==> src/rtl/wb_result_pipe.sv <==
// ---------------------------------------------------------------------------
// wb_result_pipe
//
// Carries each instruction's write-back tag (destination register, write
// enable, result source select) and its result data from ID through the
// EXE, MEM and WB stages, then drives the register-file write port. Every
// exe_*, mem_* and wb_* signal used by the operand-bypass (forwarding)
// logic originates here.
//
// Optional feature macro: WB_RETIRE_CNT_EN
//   When defined, adds output retire_cnt[31:0], a free-running count of
//   register writes retired from WB (wraps at 2^32).
//
// Parameters
//   DATA_W  result width
//   ADDR_W  register address width
//
// Ports
//   clk, rst            clock (rising edge), synchronous active-high reset
//   hold                freeze every stage (memory wait)
//   id_bubble           inject a NOP into EXE instead of the ID instruction
//   id_write_addr       destination register decoded in ID
//   id_reg_write        ID instruction writes a register
//   id_movsrc           ID result comes from the move/immediate path
//   id_DM_read          ID instruction is a load
//   id_mov_data         move/immediate value formed in ID
//   exe_alu_result      combinational ALU output for the EXE instruction
//   mem_rdata           data-memory read data for the MEM instruction
//   exe_*               EXE-stage tag, mov data and ALU pass-through
//   mem_*               MEM-stage tag, ALU/mov data and read-data pass-through
//   wb_*                WB-stage tag and selected result
//   rf_we/waddr/wdata   register-file write port (combinational from WB)
//   retire_cnt          (WB_RETIRE_CNT_EN only) retired-write counter
//
// Tag outputs of a stage are meaningful only while that stage's reg_write
// is 1; consumers must qualify them with it.
// ---------------------------------------------------------------------------
module wb_result_pipe #(
  parameter int DATA_W = 32,
  parameter int ADDR_W = 5
) (
  input  logic              clk,
  input  logic              rst,
  input  logic              hold,
  input  logic              id_bubble,
  input  logic [ADDR_W-1:0] id_write_addr,
  input  logic              id_reg_write,
  input  logic              id_movsrc,
  input  logic              id_DM_read,
  input  logic [DATA_W-1:0] id_mov_data,
  input  logic [DATA_W-1:0] exe_alu_result,
  input  logic [DATA_W-1:0] mem_rdata,

  output logic [ADDR_W-1:0] exe_write_addr,
  output logic              exe_reg_write,
  output logic              exe_movsrc,
  output logic [DATA_W-1:0] exe_mov_data,
  output logic [DATA_W-1:0] exe_alu_data,

  output logic [ADDR_W-1:0] mem_write_addr,
  output logic              mem_reg_write,
  output logic              mem_DM_read,
  output logic              mem_movsrc,
  output logic [DATA_W-1:0] mem_alu_data,
  output logic [DATA_W-1:0] mem_mov_data,
  output logic [DATA_W-1:0] mem_data,

  output logic [ADDR_W-1:0] wb_write_addr,
  output logic              wb_reg_write,
  output logic [DATA_W-1:0] wb_data,

  output logic              rf_we,
  output logic [ADDR_W-1:0] rf_waddr,
  output logic [DATA_W-1:0] rf_wdata
`ifdef WB_RETIRE_CNT_EN
  ,
  output logic [31:0]       retire_cnt
`endif
);

  // Write-back source select: a load takes memory data, a move takes the
  // move/immediate value, anything else takes the ALU result.
  function automatic logic [DATA_W-1:0] sel_wb_data(
    input logic              dm_read,
    input logic              movsrc,
    input logic [DATA_W-1:0] rdata,
    input logic [DATA_W-1:0] mov_data,
    input logic [DATA_W-1:0] alu_data
  );
    if (dm_read)     return rdata;
    else if (movsrc) return mov_data;
    else             return alu_data;
  endfunction

  // EXE stage state
  logic [ADDR_W-1:0] exe_addr_q,  exe_addr_d;
  logic              exe_rw_q,    exe_rw_d;
  logic              exe_mov_q,   exe_mov_d;
  logic              exe_dm_q,    exe_dm_d;
  logic [DATA_W-1:0] exe_movd_q,  exe_movd_d;

  // MEM stage state
  logic [ADDR_W-1:0] mem_addr_q,  mem_addr_d;
  logic              mem_rw_q,    mem_rw_d;
  logic              mem_mov_q,   mem_mov_d;
  logic              mem_dm_q,    mem_dm_d;
  logic [DATA_W-1:0] mem_alu_q,   mem_alu_d;
  logic [DATA_W-1:0] mem_movd_q,  mem_movd_d;

  // WB stage state
  logic [ADDR_W-1:0] wb_addr_q,   wb_addr_d;
  logic              wb_rw_q,     wb_rw_d;
  logic [DATA_W-1:0] wb_data_q,   wb_data_d;

  // -------------------------------------------------------------------------
  // ID -> EXE
  // -------------------------------------------------------------------------
  always_comb begin
    exe_addr_d = exe_addr_q;
    exe_rw_d   = exe_rw_q;
    exe_mov_d  = exe_mov_q;
    exe_dm_d   = exe_dm_q;
    exe_movd_d = exe_movd_q;
    if (!hold) begin
      if (id_bubble) begin
        // A bubble is a clean NOP: every field zero, not just the enables.
        exe_addr_d = '0;
        exe_rw_d   = 1'b0;
        exe_mov_d  = 1'b0;
        exe_dm_d   = 1'b0;
        exe_movd_d = '0;
      end else begin
        exe_addr_d = id_write_addr;
        exe_rw_d   = id_reg_write;
        exe_mov_d  = id_movsrc;
        exe_dm_d   = id_DM_read;
        exe_movd_d = id_mov_data;
      end
    end
  end

  // -------------------------------------------------------------------------
  // EXE -> MEM
  // -------------------------------------------------------------------------
  always_comb begin
    mem_addr_d = mem_addr_q;
    mem_rw_d   = mem_rw_q;
    mem_mov_d  = mem_mov_q;
    mem_dm_d   = mem_dm_q;
    mem_alu_d  = mem_alu_q;
    mem_movd_d = mem_movd_q;
    if (!hold) begin
      mem_addr_d = exe_addr_q;
      mem_rw_d   = exe_rw_q;
      mem_mov_d  = exe_mov_q;
      mem_dm_d   = exe_dm_q;
      mem_alu_d  = exe_alu_result;
      mem_movd_d = exe_movd_q;
    end
  end

  // -------------------------------------------------------------------------
  // MEM -> WB
  // -------------------------------------------------------------------------
  always_comb begin
    wb_addr_d = wb_addr_q;
    wb_rw_d   = wb_rw_q;
    wb_data_d = wb_data_q;
    if (!hold) begin
      wb_addr_d = mem_addr_q;
      wb_rw_d   = mem_rw_q;
      wb_data_d = sel_wb_data(mem_dm_q, mem_mov_q, mem_rdata,
                              mem_movd_q, mem_alu_q);
    end
  end

  // Reset clears data as well as control so a flushed pipe reads all zero.
  always_ff @(posedge clk) begin
    if (rst) begin
      exe_addr_q <= '0;
      exe_rw_q   <= 1'b0;
      exe_mov_q  <= 1'b0;
      exe_dm_q   <= 1'b0;
      exe_movd_q <= '0;
      mem_addr_q <= '0;
      mem_rw_q   <= 1'b0;
      mem_mov_q  <= 1'b0;
      mem_dm_q   <= 1'b0;
      mem_alu_q  <= '0;
      mem_movd_q <= '0;
      wb_addr_q  <= '0;
      wb_rw_q    <= 1'b0;
      wb_data_q  <= '0;
    end else begin
      exe_addr_q <= exe_addr_d;
      exe_rw_q   <= exe_rw_d;
      exe_mov_q  <= exe_mov_d;
      exe_dm_q   <= exe_dm_d;
      exe_movd_q <= exe_movd_d;
      mem_addr_q <= mem_addr_d;
      mem_rw_q   <= mem_rw_d;
      mem_mov_q  <= mem_mov_d;
      mem_dm_q   <= mem_dm_d;
      mem_alu_q  <= mem_alu_d;
      mem_movd_q <= mem_movd_d;
      wb_addr_q  <= wb_addr_d;
      wb_rw_q    <= wb_rw_d;
      wb_data_q  <= wb_data_d;
    end
  end

`ifdef WB_RETIRE_CNT_EN
  logic [31:0] retire_cnt_q, retire_cnt_d;

  // Counts a retirement on every advancing edge that carries a write out of
  // WB; a held write is counted only once, when it finally leaves.
  always_comb begin
    retire_cnt_d = retire_cnt_q;
    if (!hold && wb_rw_q) retire_cnt_d = retire_cnt_q + 32'd1;
  end

  always_ff @(posedge clk) begin
    if (rst) retire_cnt_q <= '0;
    else     retire_cnt_q <= retire_cnt_d;
  end

  assign retire_cnt = retire_cnt_q;
`endif

  // Outputs
  assign exe_write_addr = exe_addr_q;
  assign exe_reg_write  = exe_rw_q;
  assign exe_movsrc     = exe_mov_q;
  assign exe_mov_data   = exe_movd_q;
  assign exe_alu_data   = exe_alu_result;

  assign mem_write_addr = mem_addr_q;
  assign mem_reg_write  = mem_rw_q;
  assign mem_DM_read    = mem_dm_q;
  assign mem_movsrc     = mem_mov_q;
  assign mem_alu_data   = mem_alu_q;
  assign mem_mov_data   = mem_movd_q;
  assign mem_data       = mem_rdata;

  assign wb_write_addr  = wb_addr_q;
  assign wb_reg_write   = wb_rw_q;
  assign wb_data        = wb_data_q;

  // The write port stays enabled under hold; rewriting the same value is
  // harmless.
  assign rf_we    = wb_rw_q;
  assign rf_waddr = wb_addr_q;
  assign rf_wdata = wb_data_q;

endmodule

==> config.mk <==
export PLATFORM = asap7
export DESIGN_NAME = wb_result_pipe
export DESIGN_NICKNAME = d
export VERILOG_FILES = /design/src/rtl/wb_result_pipe.sv
export SDC_FILE = /design/constraint.sdc
export NUM_CORES = 1
export LEC_CHECK = 0
export BUFFER_PORTS_ARGS = -buffer_cell BUFx2_ASAP7_75t_R
export CORE_MARGIN = 1
export CORE_UTILIZATION = 49
export CORNER = TC
export DETAILED_ROUTE_END_ITERATION = 12
export GPL_ROUTABILITY_DRIVEN = 1
export PLACE_DENSITY = 0.82
export SLEW_MARGIN = 20
export SYNTH_ARGS = -nofsm -noshare
export SYNTH_HDL_FRONTEND = slang
export SYNTH_SLANG_ARGS = --single-unit
export TNS_END_PERCENT = 50
==> constraint.sdc <==
# times in ps, capacitances in fF
create_clock -name clk -period 250 [get_ports clk]
set_clock_uncertainty 10 [all_clocks]
set_input_delay 12.5 -clock clk [delete_from_list [all_inputs] [get_ports clk]]
set_output_delay 12.5 -clock clk [all_outputs]
set_load 2 [all_outputs]
==> impl_metrics.csv, run 1 <==
group,metric,value,unit
setup_path,slowest_delay,68,ps
clock_network,clk_path_buf_depth,2,
setup_path,critical_path.top_delay_family,"flip-flops",
power,p_comb_share,20.9,%
worst_hold_path,min_from,"rst",
cells_and_area,layout_common_cells,"609 x BUFx2, 150 x INVx1, 149 x DFFHQNx1, 142 x OA211x2, 110 x NAND2x1",
setup_path,crit_arrival,219,ps
floorplan,pin_count,359,
global_routing,overflow,0,
setup_path,slowest_stage,"DFFHQNx2",
placement,post-place-ws,27.4,ps
power,p_sw,506,uW
logic_synthesis,ys_types,16,
clock_network,cts_tree,"done",
clock_network,cts_root_buf,"BUFx4",
drt,drtIter0Drc,246,
cells_and_area,n_fill_cell,926,
sta,rsz0062_at_grt,"yes",
setup_path,path_class,"reg -> out",
clock_network,path_clk_slew,16,ps
cells_and_area,antennaDiodeCount,0,
logic_synthesis,synth_area,104,um2
drt,wirelength,2850,um
placement,placed_cell_area,122,um2
setup_path,critPathMaxFanout,43,
setup_path,crit_path_end_kind,"output pin",
sta,worstMarginPinSlew,160,ps
power,pwr-share-seq,38.8,%
logic_synthesis,syn_area_per_cell,0.120,um2
sta,period_share,96.8,%
logic_synthesis,syn-num-nets,972,
power,powerDensity,13700,nW/um2
setup_path,crit_path_start_kind,"flip-flop",
floorplan,core,207,um2
clock_network,numCtsBuffers,17,
power,total_leakage_power,135,nW
setup_path,worstPathRequired,228,ps
global_routing,grt_max_degree,151,
drt,drc_errors,0,
setup_path,path_cells,"BUFx12f, INVx2, BUFx2",
floorplan,chipWidth,16.5,um
logic_synthesis,synth_largest_area_cell,"DFFHQNx1",
cells_and_area,stdcell_area,148,um2
placement,placedCellCount,1179,
sta,tns,0,ps
placement,globalplace.congestion,0.550,
floorplan,start_util,50.1,%
cells_and_area,fin_util,71.3,%
power,clkPwrFrac,40.4,%
logic_synthesis,ys_seq_area_share,42.2,%
cells_and_area,final_nets,1452,
placement,dpl.hpwl,1840,um
logic_synthesis,yosys_warnings,1,
sta,slew_violations,0,
power,ir_drop,6.18,mV
setup_path,path_buf_inv,3,
floorplan,die_h,16.5,um
drt,first_pass_iters,4,
logic_synthesis,synth-seq-cells,150,
logic_synthesis,syn_inst,864,
clock_network,cts_max_level,4,
floorplan,std_cell_rows,53,
drt,dr_total_vias,9457,
clock_network,insertion_delay,83,ps
setup_path,r2r-end,"rf_wdata[11]$_SDFFE_PP0N_",
sta,setup_violations,0,
power,power.internal,1.52,mW
drt,viasPerCell,6.47,
cells_and_area,fin_cells,1462,
drt,ant_nets,0,
setup_path,rrSetupSlack,17,ps
global_routing,grt_pass1_wl,4410,um
status,outcome,"finished clean",
sta,slew_headroom,50.0,%
worst_hold_path,hold_depth,4,
cells_and_area,layout_commonest_cell,"BUFx2",
sta,hold_viol,0,
logic_synthesis,synth_area_leaders,"DFFHQNx1 42%, OA211x2 16%, BUFx2 10%",
cells_and_area,drive_gt1_share,64.5,%
placement,numPortBuffers,358,
global_routing,grt_usage,12.2,%
setup_path,worstRegToRegCells,4,
run,drv_cap,0,
setup_path,critPathLaunch,"mem_movsrc$_SDFFE_PP0N_",
sta,period_minus_slack,242,ps
power,switching_share,25.0,%
logic_synthesis,synth_top_area_share,42.2,%
worst_hold_path,whs_endpoint,"exe_mov_data[1]$_SDFFE_PP0N_",
global_routing,grt_pass1_vias,9023,
sta,setup_ws,8.12,ps
worst_hold_path,min_path_type,"in -> reg",
cells_and_area,syn2layout_area_growth,42.3,%
clock_network,cts_sinks,150,
setup_path,r2r_start,"mem_movsrc$_SDFFE_PP0N_",
floorplan,die_area,274,um2
sta,max_freq,4130,MHz
drt,wl_per_cell,1.95,um
==> cells by family (layout without fill, tap and decap cells) <==
| family | count (synthesis) | in the layout | share of synthesized area [%] |
|---|---|---|---|
| flip-flops | 150 | 150 | 42.2 |
| AND/OR/NAND/NOR | 184 | 184 | 15.5 |
| buffers and inverters | 316 | 808 | 18.6 |
| AO/OA/AOI/OAI | 214 | 214 | 23.7 |
==> area by class of cell <==
type / count / area [um2] / area share, %
clock buffer: 27 / 6.21 / 4.21
clock inverter: 4 / 0.569 / 0.385
inverter: 153 / 6.77 / 4.58
multi-input combinational: 398 / 40.7 / 27.6
sequential: 150 / 43.8 / 29.6
tap: 106 / 3.09 / 2.09
timing repair buffer: 624 / 46.5 / 31.5
==> synthesized netlist by cell type <==
master      n
INVx1     152
DFFHQNx1  150
BUFx2     144
OA211x2   142
NAND2x1   110
AND2x2     40
AO22x1     39
AO21x1     32
OR2x2      32
BUFx3      16
BUFx12f     2
AND3x1      1
BUFx6f      1
INVx2       1
NOR2x1      1
OA21x2      1
==> sequential cells by signal (all words and copies together) (netlist names) <==
register        cells
exe_write_addr      5
mem_reg_write       1
rf_wdata           32
mem_alu_data       32
exe_movsrc          1
exe_dm_q            1
mem_mov_data       32
mem_DM_read         1
mem_movsrc          1
exe_reg_write       1
mem_write_addr      5
rf_waddr            5
rf_we               1
exe_mov_data       32
==> power groups by stage <==
stage	Sequential, mW	Clock [mW]	Combinational, mW
2_1_floorplan	0.804	0	0.256
3_3_place_gp	0.806	0	0.347
3_5_place_dp	0.807	0	0.349
4_1_cts	0.786	0.824	0.414
5_1_grt	0.787	0.843	0.440
6_report	0.786	0.818	0.423
==> per-stage QoR <==
stage | total power, mW | hold WS, ps
2_1_floorplan | 1.06 | 26.1
3_5_place_dp | 1.16 | 43.4
4_1_cts | 2.02 | -26.1
3_3_place_gp | 1.15 | 43.3
6_report | 2.03 | 3.78
5_1_grt | 2.07 | 1.06
==> layer usage <==
metal  track usage (%)  vias to the layer above  wire, um
M7                   0                        -         0
M6                   0                        0         0
M5                5.78                        0       209
M4                4.42                      248       308
M3                25.2                      750      1410
M2                24.2                     4817       918
M1                   -                     3642         -
==> how the worst max path moves through the flow <==
stage	end	cells after the start	slack, ps
after floorplan	rf_wdata[16]$_SDFFE_PP0N_	5	48
after global placement	rf_wdata[11]$_SDFFE_PP0N_	4	31
after detailed placement	rf_wdata[14]$_SDFFE_PP0N_	4	27
after CTS	mem_movsrc	3	0.8
after global routing	mem_movsrc	3	-4
final	mem_movsrc	3	8
==> what timing repair did <==
action | 4_1_cts | 5_1_grt
hold buffers | 243 | 8
resized for setup | 3 | 1
setup buffers | 0 | 1
endpoints found under the hold margin | 104 | 5
setup endpoints to repair | 2 | 2
==> worst min-delay path, delay by kind of cell <==
family,cells,cell delay (ps)
buffers and inverters,3,56
AND/OR/NAND/NOR,1,38
(Power assumes the default switching activity.)
==> run 2: changes to the inputs <==
--- a/config.mk
+++ b/config.mk
@@ -6,9 +6,12 @@
 export NUM_CORES = 1
 export LEC_CHECK = 0
 export BUFFER_PORTS_ARGS = -buffer_cell BUFx2_ASAP7_75t_R
+export CAP_MARGIN = 0
 export CORE_MARGIN = 1
 export CORE_UTILIZATION = 49
 export CORNER = TC
+export CTS_BUF_LIST = BUFx16f_ASAP7_75t_R
+export CTS_CLUSTER_SIZE = 25
 export DETAILED_ROUTE_END_ITERATION = 12
 export GPL_ROUTABILITY_DRIVEN = 1
 export PLACE_DENSITY = 0.82
==> impl_metrics.csv, run 2 (synthesis results as in run 1) <==
group,metric,value,unit
status,outcome,"finished clean",
setup_path,crit_cells,4,
global_routing,grt_max_degree,151,
sta,period_share,93.6,%
drt,wirelength,2640,um
drt,first_pass_iters,4,
placement,post-place-ws,27.4,ps
power,pwr-share-seq,37.9,%
clock_network,insertion_delay,59,ps
setup_path,worstRegToRegCells,4,
placement,globalplace.congestion,0.550,
floorplan,std_cell_rows,53,
drt,viasPerCell,6.55,
floorplan,die_h,16.5,um
sta,period_minus_slack,234,ps
global_routing,overflow,0,
clock_network,cts_tree,"done",
sta,setup_ws,16.0,ps
setup_path,crit_path_end_kind,"flip-flop",
setup_path,path_cells,"BUFx6f, NAND2x1, OA211x2, OA211x2",
clock_network,cts_resized,0,
sta,slew_headroom,53.8,%
global_routing,grt_usage,11.4,%
power,switching_share,25.4,%
worst_hold_path,min_path_type,"in -> reg",
setup_path,crit_path_frequent_cell,"OA211x2",
power,powerDensity,14900,nW/um2
cells_and_area,drive_gt1_share,61.1,%
drt,drc_errors,0,
cells_and_area,final_nets,1339,
clock_network,cts_root_buf,"BUFx16f",
sta,worstMarginPinSlew,148,ps
power,ir_drop,6.77,mV
setup_path,critPathMaxFanout,43,
drt,dr_total_vias,8833,
setup_path,path_buf_inv,1,
placement,dpl.hpwl,1840,um
setup_path,rrSetupSlack,16,ps
clock_network,cts_sinks,150,
setup_path,r2r-end,"rf_wdata[14]$_SDFFE_PP0N_",
clock_network,path_clk_slew,12,ps
sta,hold_viol,0,
power,clkPwrFrac,43.4,%
setup_path,slowest_stage,"DFFHQNx2",
setup_path,crit_path_start_kind,"flip-flop",
drt,ant_nets,0,
setup_path,slowest_delay,63,ps
sta,slew_violations,0,
placement,numPortBuffers,358,
clock_network,cts_max_level,4,
setup_path,critical_path.top_delay_family,"flip-flops",
power,p_sw,530,uW
setup_path,critPathLaunch,"mem_movsrc$_SDFFE_PP0N_",
setup_path,critPathCapture,"rf_wdata[14]$_SDFFE_PP0N_",
setup_path,worstPathRequired,283,ps
setup_path,crit_arrival,267,ps
sta,tns,0,ps
cells_and_area,n_fill_cell,983,
floorplan,chipWidth,16.5,um
global_routing,grt_pass1_wl,4110,um
setup_path,r2r_start,"mem_movsrc$_SDFFE_PP0N_",
cells_and_area,layout_common_cells,"496 x BUFx2, 152 x INVx1, 149 x DFFHQNx1, 142 x OA211x2, 110 x NAND2x1",
sta,rsz0062_at_grt,"no",
setup_path,path_class,"reg -> reg",
floorplan,start_util,50.1,%
floorplan,pin_count,359,
global_routing,grt_pass1_vias,8395,
power,power.internal,1.55,mW
run,drv_cap,0,
cells_and_area,layout_commonest_cell,"BUFx2",
power,p_comb_share,18.6,%
clock_network,numCtsBuffers,17,
floorplan,die_area,274,um2
cells_and_area,antennaDiodeCount,0,
clock_network,clk_path_buf_depth,2,
power,total_leakage_power,128,nW
cells_and_area,syn2layout_area_growth,35.1,%
floorplan,core,207,um2
sta,max_freq,4270,MHz
drt,drtIter0Drc,276,
drt,wl_per_cell,1.96,um
sta,setup_violations,0,
run 2: changes by cell type in the layout (fill, tap and decap cells not counted), moves of 2 or more:
| cell | change |
|---|---|
| BUFx16f | +21 |
| INVx2 | +5 |
| BUFx24 | -4 |
| INVx1 | +2 |
| BUFx2 | -113 |
| BUFx10 | -21 |
run 2: timing repair:
item | CTS | global route
endpoints found under the hold margin | 99 | 3
hold buffers | 136 | 3
setup buffers | 0 | 0
run 2: per-layer routing:
layer | track usage (%) | vias to the layer above | wire length [um]
M3 | 22.8 | 679 | 1280
M5 | 5.30 | 0 | 187
M7 | 0 | - | 0
M4 | 4.36 | 227 | 283
M2 | 23.2 | 4511 | 892
M1 | - | 3416 | -
M6 | 0 | 0 | 0
run 2: area by class of cell:
| class | count | area, um2 | share of cell area [%] |
|---|---|---|---|
| clock buffers | 21 | 6.74 | 4.81 |
| clock inverters | 10 | 0.904 | 0.645 |
| inverters | 153 | 6.74 | 4.81 |
| multi-input cells | 398 | 40.7 | 29.0 |
| flip-flops and latches | 150 | 43.8 | 31.2 |
| well taps | 106 | 3.09 | 2.21 |
| repair buffers | 511 | 38.1 | 27.2 |
run 2: per-stage QoR:
| stage | instance area, um2 | std cells | total power [mW] | util [%] | hold WS (ps) |
|---|---|---|---|---|---|
| floorplan | 104 | 864 | 1.06 | - | 26.1 |
| global placement | 122 | 1179 | 1.15 | 59.0 | 43.3 |
| detailed placement | 122 | 1179 | 1.16 | 59.0 | 43.4 |
| CTS | 140 | 1346 | 2.09 | 67.5 | 0.00185 |
| global route | 140 | 1349 | 2.13 | 67.6 | 0.192 |
| finish | 140 | 1349 | 2.08 | 67.6 | 1.37 |
run 2: worst min-delay path by stage:
stage | start | to | cells past startpoint
global route | exe_alu_result[18] | mem_alu_data[18]$_SDFFE_PP0N_ | 3
floorplan | id_write_addr[3] | exe_write_addr[3]$_SDFFE_PP0N_ | 2
global placement | id_mov_data[7] | exe_mov_data[7]$_SDFFE_PP0N_ | 3
CTS | exe_alu_result[23] | mem_alu_data[23]$_SDFFE_PP0N_ | 3
detailed placement | id_mov_data[31] | exe_mov_data[31]$_SDFFE_PP0N_ | 3
finish | exe_alu_result[18] | mem_alu_data[18]$_SDFFE_PP0N_ | 3
run 2: tightest hold or removal path: cells and delay by family:
kind | cells | cell delay, ps
AND/OR/NAND/NOR | 1 | 17
AO/OA/AOI/OAI | 1 | 22
buffers and inverters | 1 | 14
run 2: power groups by stage:
stage	clock, mW	sequential, mW	combinational (mW)
after detailed placement	0	0.807	0.349
after floorplan	0	0.804	0.256
final	0.905	0.790	0.388
after global routing	0.931	0.791	0.406
after CTS	0.911	0.790	0.386
after global placement	0	0.806	0.347
==> run 3: changes to the inputs <==
--- a/config.mk
+++ b/config.mk
@@ -7,14 +7,15 @@
 export LEC_CHECK = 0
 export BUFFER_PORTS_ARGS = -buffer_cell BUFx2_ASAP7_75t_R
 export CAP_MARGIN = 0
+export CELL_PAD_IN_SITES_DETAIL_PLACEMENT = 1
+export CELL_PAD_IN_SITES_GLOBAL_PLACEMENT = 1
 export CORE_MARGIN = 1
-export CORE_UTILIZATION = 49
+export CORE_UTILIZATION = 36
 export CORNER = TC
 export CTS_BUF_LIST = BUFx16f_ASAP7_75t_R
 export CTS_CLUSTER_SIZE = 25
 export DETAILED_ROUTE_END_ITERATION = 12
-export GPL_ROUTABILITY_DRIVEN = 1
-export PLACE_DENSITY = 0.82
+export PLACE_DENSITY_LB_ADDON = 0.1
 export SLEW_MARGIN = 20
 export SYNTH_ARGS = -nofsm -noshare
 export SYNTH_HDL_FRONTEND = slang
==> impl_metrics.csv, run 3 (synthesis results as in run 1) <==
group,metric,value,unit
placement,globalplace.congestion,0.536,
power,p_sw,535,uW
setup_path,crit_path_end_kind,"output pin",
drt,dr_total_vias,8533,
clock_network,numCtsBuffers,17,
sta,hold_viol,0,
floorplan,die_h,19.0,um
clock_network,cts_tree,"done",
global_routing,grt_pass1_wl,4380,um
cells_and_area,n_fill_cell,2059,
power,pwr-share-seq,39.6,%
sta,rsz0062_at_grt,"no",
clock_network,ctsHoldBuffers,146,
global_routing,grt_pass1_vias,8413,
worst_hold_path,min_path_type,"in -> reg",
run,drv_cap,0,
clock_network,path_clk_slew,12,ps
power,power.internal,1.46,mW
cells_and_area,final_nets,1349,
sta,slew_violations,0,
floorplan,core,283,um2
clock_network,clk_path_buf_depth,2,
drt,viasPerCell,6.20,
sta,slew_headroom,66.0,%
clock_network,cts_root_buf,"BUFx16f",
sta,setup_violations,0,
cells_and_area,register_area,43.8,um2
status,outcome,"finished clean",
clock_network,cts_resized,0,
sta,period_minus_slack,230,ps
drt,wl_per_cell,2.08,um
sta,period_share,92.0,%
cells_and_area,layout_common_cells,"504 x BUFx2, 152 x INVx1, 149 x DFFHQNx1, 142 x OA211x2, 110 x NAND2x1",
drt,wirelength,2870,um
floorplan,std_cell_rows,62,
global_routing,grt_max_degree,74,
placement,numPortBuffers,358,
clock_network,cts_sinks,150,
power,clkPwrFrac,40.8,%
drt,ant_nets,0,
global_routing,grt_usage,9.50,%
cells_and_area,layout_commonest_cell,"BUFx2",
sta,worstMarginPinSlew,109,ps
placement,dpl.hpwl,2030,um
cells_and_area,drive_gt1_share,61.3,%
power,total_leakage_power,127,nW
cells_and_area,antennaDiodeCount,0,
clock_network,insertion_delay,61,ps
cells_and_area,multi_input_comb_area,40.7,um2
power,ir_drop,7.68,mV
setup_path,crit_path_start_kind,"flip-flop",
setup_path,worstPathRequired,228,ps
power,p_comb_share,19.6,%
cells_and_area,fin_util,49.7,%
setup_path,critPathMaxFanout,17,
drt,first_pass_iters,4,
drt,drc_errors,0,
setup_path,crit_arrival,207,ps
power,switching_share,26.9,%
power,powerDensity,14200,nW/um2
floorplan,die_area,360,um2
setup_path,path_class,"reg -> out",
sta,tns,0,ps
floorplan,start_util,36.6,%
cells_and_area,syn2layout_area_growth,35.6,%
sta,max_freq,4350,MHz
global_routing,overflow,0,
drt,drtIter0Drc,165,
floorplan,pin_count,359,
clock_network,cts_max_level,4,
clock_network,cts_setup_buffers,0,
floorplan,chipWidth,19.0,um
run 3: cell count changes in the layout (fill, tap and decap cells not counted), moves of 2 or more:
cell / delta
BUFx2: +8
INVx3: +4
INVx2: -3
BUFx3: +3
BUFx16f: -4
BUFx6f: -2
run 3: worst max-delay path, stage by stage, from the launching register on:
cell and delay, ps:
DFFHQNx1 55, INVx2 29, BUFx6f 32, BUFx2 27
run 3: metrics by stage:
stage / std cells / cell area (um2) / power [mW] / setup WS [ps] / hold slack, ps
6_report: 1376 / 141 / 1.99 / 20.0 / 1.19
5_1_grt: 1376 / 141 / 2.05 / 8.79 / 0.275
4_1_cts: 1375 / 141 / 2.01 / 13.4 / 0.119
3_5_place_dp: 1199 / 123 / 1.16 / 33.2 / 43.7
3_3_place_gp: 1199 / 123 / 1.16 / 34.9 / 43.3
2_1_floorplan: 864 / 104 / 1.06 / 47.8 / 26.1
run 3: path summary, 6_finish.rpt:
kind / slack (ps) / depth (start not counted) / endpoint / from
worst max-delay path: 20 / 3 / mem_DM_read / mem_DM_read$_SDFFE_PP0N_
worst min-delay path: 1 / 4 / exe_mov_data[13]$_SDFFE_PP0N_ / id_mov_data[13]
worst max register to register: 22 / 4 / rf_wdata[0]$_SDFFE_PP0N_ / mem_DM_read$_SDFFE_PP0N_
worst min register to register: 62 / 2 / mem_mov_data[15]$_SDFFE_PP0N_ / exe_mov_data[15]$_SDFFE_PP0N_
run 3: power by group through the flow:
stage / combinational (mW) / sequential, mW / clock, mW
after floorplan: 0.256 / 0.804 / 0
after global placement: 0.354 / 0.807 / 0
after detailed placement: 0.355 / 0.807 / 0
after CTS: 0.394 / 0.790 / 0.822
after global routing: 0.412 / 0.790 / 0.848
final: 0.391 / 0.789 / 0.812
run 3: routing by layer:
layer | vias up | track usage, % | wire [um]
M7 | - | 0 | 0
M2 | 4389 | 20.9 | 1180
M5 | 0 | 4.12 | 182
M4 | 208 | 3.59 | 231
M6 | 0 | 0 | 0
M1 | 3435 | - | -
M3 | 501 | 18.1 | 1270
run 3: cell type report:
type                    count  area share [%]
inverters                 153            4.79
clock inverters            13           0.881
flip-flops and latches    150            31.1
clock buffers              17            3.88
multi-input cells         398            28.9
well taps                 124            2.57
repair buffers            521            27.8
